### src/rtl/button_dir_latch.sv
// button_dir_latch: synchronises and debounces the four push-buttons and turns
// debounced press events into a held 3-bit direction code for the CPU to poll.
module button_dir_latch #(
   parameter int unsigned DEBOUNCE_CYCLES = 290000,
   parameter int unsigned CNT_WIDTH       = 19,
   parameter bit          REJECT_REVERSE  = 1'b1
) (
   input  logic       clk,
   input  logic       reset,
   input  logic       BTNU,
   input  logic       BTNR,
   input  logic       BTND,
   input  logic       BTNL,
   input  logic       clear,
   output logic [2:0] button_reg,
   output logic       new_dir
);

   typedef enum logic [2:0] {
      DIR_NONE  = 3'd0,
      DIR_UP    = 3'd1,
      DIR_RIGHT = 3'd2,
      DIR_DOWN  = 3'd3,
      DIR_LEFT  = 3'd4
   } dir_e;

   localparam logic [CNT_WIDTH-1:0] CNT_LAST = CNT_WIDTH'(DEBOUNCE_CYCLES - 1);

   // Button lanes: bit 0 up, 1 right, 2 down, 3 left (also the priority order).
   logic [3:0]           raw;
   logic [3:0]           sync1_q, sync1_d;
   logic [3:0]           sync2_q, sync2_d;
   logic [3:0]           stable_q, stable_d;
   logic [3:0]           stable_dly_q, stable_dly_d;
   logic [CNT_WIDTH-1:0] cnt_q [4];
   logic [CNT_WIDTH-1:0] cnt_d [4];
   logic [3:0]           press;
   dir_e                 evt_code;
   logic                 reverse;
   dir_e                 button_reg_q, button_reg_d;
   logic                 new_dir_q, new_dir_d;

   assign raw = {BTNL, BTND, BTNR, BTNU};

   // Two-flop synchroniser chain and one-cycle delay of the debounced state.
   always_comb begin
      sync1_d      = raw;
      sync2_d      = sync1_q;
      stable_dly_d = stable_q;
   end

   // Per-button debounce: flip stable only after DEBOUNCE_CYCLES disagreeing cycles.
   always_comb begin
      stable_d = stable_q;
      for (int unsigned i = 0; i < 4; i++) begin
         cnt_d[i] = cnt_q[i];
         if (sync2_q[i] == stable_q[i]) begin
            cnt_d[i] = '0;
         end else if (cnt_q[i] == CNT_LAST) begin
            stable_d[i] = sync2_q[i];
            cnt_d[i]    = '0;
         end else begin
            cnt_d[i] = cnt_q[i] + 1'b1;
         end
      end
   end

   // Rising edges of the debounced levels, reduced to the single highest-priority code.
   always_comb begin
      press    = stable_q & ~stable_dly_q;
      evt_code = DIR_NONE;
      if (press[0])      evt_code = DIR_UP;
      else if (press[1]) evt_code = DIR_RIGHT;
      else if (press[2]) evt_code = DIR_DOWN;
      else if (press[3]) evt_code = DIR_LEFT;
   end

   // Direction register next state: clear, then hold on no/same/reversed event, else take it.
   always_comb begin
      button_reg_d = button_reg_q;
      new_dir_d    = 1'b0;
      reverse      = ((evt_code == DIR_UP)    && (button_reg_q == DIR_DOWN))  ||
                     ((evt_code == DIR_DOWN)  && (button_reg_q == DIR_UP))    ||
                     ((evt_code == DIR_RIGHT) && (button_reg_q == DIR_LEFT))  ||
                     ((evt_code == DIR_LEFT)  && (button_reg_q == DIR_RIGHT));
      if (clear) begin
         button_reg_d = DIR_NONE;
      end else if ((evt_code != DIR_NONE) && (evt_code != button_reg_q) &&
                   !(REJECT_REVERSE && reverse)) begin
         button_reg_d = evt_code;
         new_dir_d    = 1'b1;
      end
   end

   // State registers, all cleared by the asynchronous reset.
   always_ff @(posedge clk or posedge reset) begin
      if (reset) begin
         sync1_q      <= '0;
         sync2_q      <= '0;
         stable_q     <= '0;
         stable_dly_q <= '0;
         for (int unsigned i = 0; i < 4; i++) cnt_q[i] <= '0;
         button_reg_q <= DIR_NONE;
         new_dir_q    <= 1'b0;
      end else begin
         sync1_q      <= sync1_d;
         sync2_q      <= sync2_d;
         stable_q     <= stable_d;
         stable_dly_q <= stable_dly_d;
         for (int unsigned i = 0; i < 4; i++) cnt_q[i] <= cnt_d[i];
         button_reg_q <= button_reg_d;
         new_dir_q    <= new_dir_d;
      end
   end

   assign button_reg = button_reg_q;
   assign new_dir    = new_dir_q;

endmodule

### config.mk
export PLATFORM = asap7
export DESIGN_NAME = button_dir_latch
export DESIGN_NICKNAME = d
export VERILOG_FILES = /design/src/rtl/button_dir_latch.sv
export SDC_FILE = /design/constraint.sdc
export NUM_CORES = 1
export LEC_CHECK = 0
export ABC_CLOCK_PERIOD_IN_PS = 910
export BUFFER_PORTS_ARGS = -buffer_cell BUFx2_ASAP7_75t_R
export CAP_MARGIN = 20
export CORE_ASPECT_RATIO = 0.9
export CORE_MARGIN = 2.5
export CORE_UTILIZATION = 34
export CORNER = TC
export CTS_BUF_LIST = BUFx16f_ASAP7_75t_R
export DETAILED_ROUTE_END_ITERATION = 8
export GPL_ROUTABILITY_DRIVEN = 1
export GPL_TIMING_DRIVEN = 0
export HOLD_SLACK_MARGIN = 10.0
export PLACE_DENSITY = 0.5
export SYNTH_ARGS = -nofsm -noshare
export SYNTH_HDL_FRONTEND = slang
export SYNTH_SLANG_ARGS = --single-unit
### constraint.sdc
# times in ps, capacitances in fF
create_clock -name clk -period 910 [get_ports clk]
set_input_delay 0 -clock clk [delete_from_list [all_inputs] [get_ports clk]]
set_output_delay 0 -clock clk [all_outputs]
set_load 1 [all_outputs]
**After elaboration in Yosys (flattened, before gate mapping)**

Index checks and enable logic that the tools add are counted.

- ROM bits: 0
- Register bits after elaboration: 96
- Bits in writable memories: 0
- Latch bits: 0
- Input port bits: 7
- Memories: 0

- Mux-type cells: 16
- Eq/ne operators: 17
- Div/mod/pow operators: 0
- Bitwise logic cells: 6
- Shift operators: 0
- $add $sub $neg: 4
- Magnitude comparators: 0
- Multipliers: 0
- Reductions and logical operators: 16

Operators with widths:

| operator | number |
|---|---|
| $mux 19 | 8 |
| $add 19x1->19 const B | 4 |
| $eq 19x19->1 const B | 4 |
| $mux 3 | 6 |
| $eq 3x2->1 const B | 4 |
| $reduce_and 2->1 | 4 |
| $eq 3x1->1 const B | 2 |
| $eq 3x3->1 const B | 2 |
| $logic_and 1x1->1 | 6 |
| $and 4x4->4 | 1 |
| $eq 1x1->1 | 4 |
| $not 1->1 | 4 |
| $not 4->4 | 1 |
| $logic_or 1x1->1 | 3 |
| $ne 3x3->1 | 1 |
| $reduce_bool 3->1 | 1 |
| $mux 1 | 2 |
| $reduce_bool 2->1 | 1 |
| $logic_not 1->1 | 1 |

**Longest topological paths before layout**

Gate-level depths: netlist of run 1.

- Depth in word-level cells: 15
- Depth in mapped cells: 6

**Worst setup path after synthesis of run 1**

OpenSTA, ideal clock, no wires.

- Path kind: register to register
- Start point: register cnt_q[0] in the netlist's numbering
- End point: register cnt_q[18] in the netlist's numbering
- Clock period less this slack: 374.8 ps
- Buffers on the path: 0
- Data required time: 891.1 ps
- Stages on the path, launching flop included: 7
- Setup slack: 535.2 ps
- Arrival time: 355.9 ps
- Setup time: 18.9 ps
- Path through: DFFASRHQNx1 -> OR5x1 -> OR5x1 -> OR4x1 -> OR4x1 -> XOR2x2 -> AND2x2

RTL lines:

| item | line | text |
|---|---|---|
| start, declared | 35 | `logic [CNT_WIDTH-1:0] cnt_q [4];` |

==> reports/metrics.yaml, run 1 <==
dr.pass1.iters: 3
place.gp.congestion: 0.518
clk-insertion-delay-late_ps: 50
synth-adder-area-share_pct: 0
io_buffers: 10
max_stage_delay_ps: 76
clockBufferDepth: 2
yosys.area.top_type_share_pct: 55.2
postCtsSetupBuffers: 0
multi_input_area_sq_um: 27.8
synthSimpleGateAreaFrac_pct: 32.0
htree_levels: 3
netlist_area_sq_um: 66.0
largest_register_ffs: 76
synth_seq_cells: 96
drt-m2-wl_um: 465
cts.sinks: 96
syn_avg_cell_area_sq_um: 0.159
clkTransAtPathRegs_ps: 12
ys_warn_count: 1
drv_slew: 0
synthTopCellsByArea: "DFFASRHQNx1, AND3x1, NAND2x1"
mostFrequentLayoutCells: "DFFASRHQNx1, TIEHIx1, AND3x1"
fin_nets: 564
critPathKind: "register to register"
m3_length_um: 520
p_leak_uw: 0.0543
synth_cell_type_count: 28
worstSetupStartpointType: "register"
die_area_sq_um: 358
hpwl_um: 735
final.fill_count: 918
postCtsHoldBufs: 23
crit_path_end_kind: "register"
post-route-period-util_pct: 43.9
pwr_density_cell_mw_per_mm2: 2630
synth-xor-area-share_pct: 4.89
max_clock_freq_ghz: 2.50
drtAntennaViolNets: 0
status: "finished clean"
cts_made_buffers: 9
regArea_sq_um: 36.4
finalSetupViolations: 0
cts-root-buf: "BUFx16f"
coreArea_sq_um: 190
setup_ws_ps: 510
ctsResizeCount: 0
area_growth_pct: 20.4
num_antenna_cells: 0
synthFlopType: "DFFASRHQNx1"
rows: 48
arrival_ps: 431
cp_max_fo: 6
worst_slew_margin_rel_pct: 72.7
die_h_um: 18.2
ios: 11
slowest_stage: "DFFASRHQNx1"
ir_drop_mv: 1.48
top_register: "cnt_q"
path_cells: "OR5x1, OR5x1, OR4x1, OR4x1, XOR2x2, AND2x2"
remaining_drc_errors: 0
grt_pass1_vias: 3889
drt_wl_total_mm: 1.08
synth-compound-area-share_pct: 5.26
synth_cells: 416
drt-initial-drc-count: 115
grt_pass1_wl_mm: 1.81
fin_skew_ps: 5.92
async_flop_share_pct: 100
tritoncts: "built"
drv_cap: 0
grt_overflow: 0
grtUsageTotal_pct: 3.78
via_count: 4205
synth_comb_area_leader: "simple AND/OR/NAND/NOR gates"
ys_seq_area_share_pct: 55.2
synth_top_area_cell: "DFFASRHQNx1"
rsz0062_at_grt: "no"
grt_start_max_net_pins: 46
tns_ps: 0
drt-vias-per-instance: 6.39
dr_wl_m4_um: 70
die_w_um: 19.7
hold_class: "input pin to register"
start_util_pct: 34.8
post-place-ws_ps: 515
wire_per_inst_um: 1.63
period_minus_slack_ps: 400
hold_violations: 0
tightest_slew_ps: 87.2
layout-drive-gt1-share_pct: 23.0
required_ps: 941
-- area by class of cell --
class / instances / share of cell area, %
Buffer: 3 / 0.275
Clock buffer: 9 / 3.64
Clock inverter: 7 / 0.496
Inverter: 35 / 1.97
Multi-Input combinational cell: 281 / 35.0
Sequential cell: 96 / 45.8
Tap cell: 96 / 3.53
Tie cell: 96 / 5.29
Timing Repair Buffer: 35 / 3.99
-- through the flow --
step                area [sq um]  instances  utilization [%]  hold slack [ps]  power (uW)
detailed placement          74.4        619             39.2             5.56        90.5
global placement            73.6        617             38.8             5.47        89.4
floorplan                   70.1        511                -            -10.4        87.4
global route                79.4        658             41.9             19.2         216
CTS                         79.4        658             41.9             16.8         211
finish                      79.4        658             41.9             19.6         208
-- power by group --
part	internal, uW	switching (uW)	leakage (uW)
Combinational	5.63	8.62	0.0354
Clock	69.5	48.2	0.00494
Sequential	74.3	2.09	0.0140
Total	149	58.9	0.0543
-- worst max-delay path: cells and delay by family, from the launching register on --
family,cells,cell delay (ps)
simple gates,5,266
xor+xnor,1,36
flops,1,76
-- cells in the mapped netlist, types with 2 or more instances --
cell type    count
AND2x2          23
AND3x1          60
AND4x1          16
AO22x1           2
AO32x1           2
BUFx2            3
DFFASRHQNx1     96
INVx1           35
NAND2x1         52
NOR2x1           8
OA211x2          3
OA21x2           4
OAI21x1         11
OR2x2           24
OR3x1           29
OR4x1           10
OR5x1           10
XNOR2x2          3
XOR2x2          16
-- final timing paths --
kind                                      start                        end  slack, ps  depth (start not counted)
min in group asynchronous                 reset        cnt_q[13]$_DFF_PP0_         26                          6
min                                        BTNU       sync1_q[0]$_DFF_PP0_         20                          5
min reg2reg                sync1_q[0]$_DFF_PP0_       sync2_q[0]$_DFF_PP0_         43                          1
max reg2reg                  cnt_q[0]$_DFF_PP0_        cnt_q[18]$_DFF_PP0_        510                          6
max                          cnt_q[0]$_DFF_PP0_        cnt_q[18]$_DFF_PP0_        510                          6
max in group asynchronous                 reset  stable_dly_q[3]$_DFF_PP0_        833                          6
-- routing by layer --
metal | global-route usage, % | up-vias | part of all wire [%]
M5 | 0.861 | 0 | 1.8
M6 | 0 | 0 | 0
M4 | 1.66 | 15 | 6.5
M3 | 7.23 | 148 | 48
M2 | 8.68 | 2429 | 43
M7 | 0 | - | 0
M1 | - | 1613 | -
-- cells by family after synthesis --
group / count (synthesis)
XOR/XNOR: 20
AO/OA/AOI/OAI: 28
other: 1
flip-flops: 96
buffers and inverters: 38
AND/OR/NAND/NOR: 233
(Power assumes the default switching activity.)
==> run 2: changes to the inputs <==
--- a/config.mk
+++ b/config.mk
@@ -5,7 +5,7 @@
 export SDC_FILE = /design/constraint.sdc
 export NUM_CORES = 1
 export LEC_CHECK = 0
-export ABC_CLOCK_PERIOD_IN_PS = 910
+export ABC_CLOCK_PERIOD_IN_PS = 370
 export BUFFER_PORTS_ARGS = -buffer_cell BUFx2_ASAP7_75t_R
 export CAP_MARGIN = 20
 export CORE_ASPECT_RATIO = 0.9
==> constraint.sdc (replaced) <==
# times in ps, capacitances in fF
create_clock -name clk -period 370 [get_ports clk]
set_input_delay 0 -clock clk [delete_from_list [all_inputs] [get_ports clk]]
set_output_delay 0 -clock clk [all_outputs]
set_load 1 [all_outputs]
==> run 2 against run 1 <==
  * Hold slack lost 2.2 ps
  * Clock power grew 150%
  * Clock-buffer cell count is the same
  * Global-route usage grew 0.052 points
  * Final cell count grew 2.1%
  * Critical path depth is the same
  * Register-to-register slack lost 510 ps
  * Via count grew 0.93%
  * Critical endpoint is now cnt_q[75]$_DFF_PP0_
  * Final area grew 1.6%
==> reports/metrics.yaml, run 2 (synthesis gave the netlist of run 1 again) <==
dr_wl_m4_um: 66
grt_start_max_net_pins: 44
die_area_sq_um: 358
cts_made_buffers: 9
clk-insertion-delay-late_ps: 50
pwr-share-clk_pct: 56.2
fin_skew_ps: 4.49
mostFrequentLayoutCells: "DFFASRHQNx1, TIEHIx1, AND3x1"
start_util_pct: 34.8
io_buffers: 10
r2r_end: "cnt_q[75]$_DFF_PP0_"
final.fill_count: 970
multi_input_area_sq_um: 27.8
comb_power_share_pct: 7.5
fin_nets: 579
arrival_ps: 396
rsz0062_at_grt: "yes"
max_clock_freq_ghz: 2.73
rr_worst_depth: 6
period_minus_slack_ps: 366
clkTransAtPathRegs_ps: 12
grt_pass1_vias: 3827
die_h_um: 18.2
cp_max_fo: 6
htree_levels: 3
p_int_uw: 370
hold_end: "button_reg[0]$_DFFE_PP0P_"
clockBufferDepth: 2
coreArea_sq_um: 190
required_ps: 400
tritoncts: "built"
die_w_um: 19.7
wire_per_inst_um: 1.67
tightest_slew_ps: 90.8
hold_violations: 0
place_area_sq_um: 74.4
setup_ws_ps: 3.98
post-route-period-util_pct: 98.9
hpwl_um: 754
min_path_cells: 5
largest_register_ffs: 76
rows: 48
power.switching_uw: 145
remaining_drc_errors: 0
grt_pass1_wl_mm: 1.82
worstSetupStartpointType: "register"
min_from: "clear"
layout-drive-gt1-share_pct: 24.7
top_register: "cnt_q"
r2r_setup_slack_ps: 4
via_count: 4244
fin_hold_ws_ps: 17.4
swShare_pct: 28.2
ios: 11
pwr_density_cell_mw_per_mm2: 6390
power_frac_seq_pct: 36.3
drt-initial-drc-count: 101
finalSetupViolations: 0
tns_ps: 0
cts-root-buf: "BUFx16f"
drtAntennaViolNets: 0
grt_overflow: 0
critPathKind: "register to register"
drt-m2-wl_um: 509
max_stage_delay_ps: 72
cts.sinks: 96
num_antenna_cells: 0
grtUsageTotal_pct: 3.83
r2r_start: "cnt_q[58]$_DFF_PP0_"
dr.pass1.iters: 2
drt_wl_total_mm: 1.12
path_cells: "OR5x1, OR5x1, OR5x1, OR2x2, XNOR2x2, AND2x2"
regArea_sq_um: 36.4
place.gp.congestion: 0.510
fin_area_sq_um: 80.7
drt-vias-per-instance: 6.32
post-place-ws_ps: -25.2
total_power_uw: 515
area_growth_pct: 22.3
slowest_stage: "DFFASRHQNx1"
hold_class: "input pin to register"
ir_drop_mv: 3.25
critPathMostFrequentCell: "OR5x1"
status: "finished clean"
drv_slew: 0
crit_path_end_kind: "register"
drv_cap: 0
m3_length_um: 529
p_leak_uw: 0.0570
worst_slew_margin_rel_pct: 71.6
## run 2: routing by layer
| layer | global-route usage, % | part of all wire (%) |
|---|---|---|
| M2 | 9.21 | 45 |
| M3 | 7.01 | 47 |
| M4 | 1.71 | 5.9 |
| M5 | 0.815 | 1.4 |
| M6 | 0 | 0 |
| M7 | 0 | 0 |
## run 2: how the worst max path moves through the flow
stage	startpoint	endpoint	slack (ps)	cells past startpoint
6_report	cnt_q[58]$_DFF_PP0_	cnt_q[75]$_DFF_PP0_	4	6
2_1_floorplan	cnt_q[0]$_DFF_PP0_	cnt_q[18]$_DFF_PP0_	-5	6
4_1_cts	cnt_q[57]$_DFF_PP0_	cnt_q[75]$_DFF_PP0_	0.5	6
3_3_place_gp	cnt_q[0]$_DFF_PP0_	cnt_q[18]$_DFF_PP0_	-25	6
3_5_place_dp	cnt_q[0]$_DFF_PP0_	cnt_q[18]$_DFF_PP0_	-25	6
5_1_grt	cnt_q[58]$_DFF_PP0_	cnt_q[75]$_DFF_PP0_	-0.8	6
## run 2: final cells by class
type                            count  share of cell area [%]
Sequential cell                    96                    45.1
Clock inverter                      6                   0.452
Inverter                           35                    1.93
Tie cell                           96                    5.20
Buffer                              3                   0.271
Clock buffer                        9                    3.58
Tap cell                           96                    3.47
Multi-Input combinational cell    281                    34.4
Timing Repair Buffer               50                    5.57
## run 2: critical path: cells and delay by family, from the launching register on
family,cells,cell delay (ps)
flops,1,72
simple gates,5,244
xor+xnor,1,29
## run 2: power by group through the flow
stage / Sequential (uW) / Combinational, uW / Clock (uW)
6_report: 187 / 38.8 / 290
5_1_grt: 187 / 41.5 / 305
4_1_cts: 188 / 35.7 / 296
3_5_place_dp: 191 / 31.1 / 0
3_3_place_gp: 192 / 28.2 / 0
2_1_floorplan: 191 / 24.1 / 0
## run 2: repair_timing
item | CTS | global route
resized for setup | 0 | 0
endpoints found under the hold margin | 28 | 0
endpoints found under the setup margin | 5 | 3
hold buffers | 22 | 0
gates cloned | 0 | 0
pin swaps | 5 | 3
setup buffers | 7 | 9
## run 2: per-stage QoR
stage	util [%]	cells
5_1_grt	42.5	672
2_1_floorplan	-	511
6_report	42.5	672
3_5_place_dp	39.2	619
3_3_place_gp	38.8	617
4_1_cts	42.1	663
==> run 3: changes to the inputs <==
--- a/config.mk
+++ b/config.mk
@@ -17,7 +17,6 @@
 export GPL_ROUTABILITY_DRIVEN = 1
 export GPL_TIMING_DRIVEN = 0
 export HOLD_SLACK_MARGIN = 10.0
-export PLACE_DENSITY = 0.5
 export SYNTH_ARGS = -nofsm -noshare
 export SYNTH_HDL_FRONTEND = slang
 export SYNTH_SLANG_ARGS = --single-unit
==> run 3 against run 2 <==
  * Final cell count decreased by 0.30%
  * Register-to-register slack improved by 5 ps
  * Sequential share of layout area rose by 0.065 points
  * Hold slack better by 0.55 ps
  * First-iteration DRC count increased by 65%
  * Final area decreased by 0.14%
  * Sequential power about the same
  * Non-clock buffer count is 3 lower
  * Power is 1.2% higher
  * Flip-flop and latch count unchanged
  * Clock power grew 2%
==> reports/metrics.yaml, run 3 (synthesis gave the netlist of run 1 again) <==
clockBufferDepth: 2
ios: 11
die_w_um: 19.7
remaining_drc_errors: 0
crit_path_end_kind: "register"
max_stage_delay_ps: 76
top_register: "cnt_q"
rows: 48
post-place-ws_ps: -26.2
wire_per_inst_um: 1.63
worst_slew_margin_rel_pct: 75.9
ir_drop_mv: 2.88
regArea_sq_um: 36.4
hold_class: "input pin to register"
coreArea_sq_um: 190
dr.pass1.iters: 3
total_power_uw: 522
period_minus_slack_ps: 361
fin_nets: 576
critPathMostFrequentCell: "OR5x1"
setup_ws_ps: 8.69
fin_skew_ps: 5.03
via_count: 4288
path_delay_family: "simple AND/OR/NAND/NOR gates"
final.fill_count: 931
grt_pass1_vias: 4004
finalSetupViolations: 0
tritoncts: "built"
path_cells: "OR5x1, OR5x1, OR5x1, OR2x2, XNOR2x2, AND2x2"
area_growth_pct: 22.1
path_buf_inv: 0
htree_levels: 3
grt_overflow: 0
start_util_pct: 34.8
worstSetupStartpointType: "register"
hpwl_um: 740
drv_cap: 0
die_area_sq_um: 358
arrival_ps: 390
clkTransAtPathRegs_ps: 14
grt_pass1_wl_mm: 1.83
pwr_density_cell_mw_per_mm2: 6470
post-route-period-util_pct: 97.7
clk-insertion-delay-late_ps: 49
grtUsageTotal_pct: 3.81
die_h_um: 18.2
drt-initial-drc-count: 167
cp_max_fo: 5
tns_ps: 0
cts_made_buffers: 9
cts.sinks: 96
status: "finished clean"
cts-root-buf: "BUFx16f"
io_buffers: 10
required_ps: 398
place.gp.congestion: 0.540
drt-vias-per-instance: 6.40
r2r_setup_slack_ps: 9
grt_start_max_net_pins: 44
largest_register_ffs: 76
rsz0062_at_grt: "no"
fin_util_pct: 42.5
multi_input_area_sq_um: 27.8
drv_slew: 0
tightest_slew_ps: 77.0
slowest_stage: "DFFASRHQNx1"
num_antenna_cells: 0
critPathKind: "register to register"
max_clock_freq_ghz: 2.77
drt_wl_total_mm: 1.09
drtAntennaViolNets: 0
hold_violations: 0
p_leak_uw: 0.0566
layout-drive-gt1-share_pct: 24.9
mostFrequentLayoutCells: "DFFASRHQNx1, TIEHIx1, AND3x1"
==> run 3: layout make-up <==
cell class                      count  share of cell area, %
Buffer                              3                  0.271
Clock buffer                        9                   3.58
Clock inverter                      7                  0.597
Inverter                           35                   1.94
Multi-Input combinational cell    281                   34.5
Sequential cell                    96                   45.2
Tap cell                           96                   3.47
Tie cell                           96                   5.21
Timing Repair Buffer               47                   5.25
==> run 3: what timing repair did <==
item / CTS / global route
hold buffers: 22 / 0
pin swaps: 5 / 4
hold endpoints to repair: 37 / 0
resized for setup: 0 / 2
setup buffers: 6 / 7
setup endpoints to repair: 5 / 5
cloned: 0 / 0
==> run 3: tightest hold or removal path: cells and delay by family <==
kind	cells	cell delay, ps
AND/OR/NAND/NOR	1	9
AO/OA/AOI/OAI	1	19
buffers and inverters	3	50
==> run 3: report_power, final <==
part           internal (uW)  switching, uW  total [uW]  leakage [uW]
combinational           16.2           22.8        39.0        0.0375
clock                    173            122         296       0.00509
sequential               183           4.28         187        0.0140
==> run 3: final timing paths <==
check / start / end / cells past startpoint
max: cnt_q[57]$_DFF_PP0_ / cnt_q[75]$_DFF_PP0_ / 6
min in group asynchronous: reset / cnt_q[1]$_DFF_PP0_ / 6
min: clear / button_reg[2]$_DFFE_PP0P_ / 5
min reg2reg: sync1_q[1]$_DFF_PP0_ / sync2_q[1]$_DFF_PP0_ / 1
max reg2reg: cnt_q[57]$_DFF_PP0_ / cnt_q[75]$_DFF_PP0_ / 6
max in group asynchronous: reset / cnt_q[40]$_DFF_PP0_ / 7
==> run 3: metal layers <==
| layer | GRT usage (%) | vias to the layer above | wire length, um |
|---|---|---|---|
| M4 | 0.911 | 22 | 57 |
| M3 | 7.52 | 148 | 552 |
| M2 | 8.66 | 2481 | 454 |
| M6 | 0 | 0 | 0 |
| M5 | 1.46 | 0 | 27 |
| M1 | - | 1637 | - |
| M7 | 0 | - | 0 |
==> run 3: stage by stage <==
stage	std cells	cell area [sq um]	hold slack [ps]
floorplan	511	70.1	-10.4
global placement	617	73.6	5.51
detailed placement	619	74.4	5.55
CTS	663	79.9	16.6
global route	670	80.6	17.5
finish	670	80.6	17.9
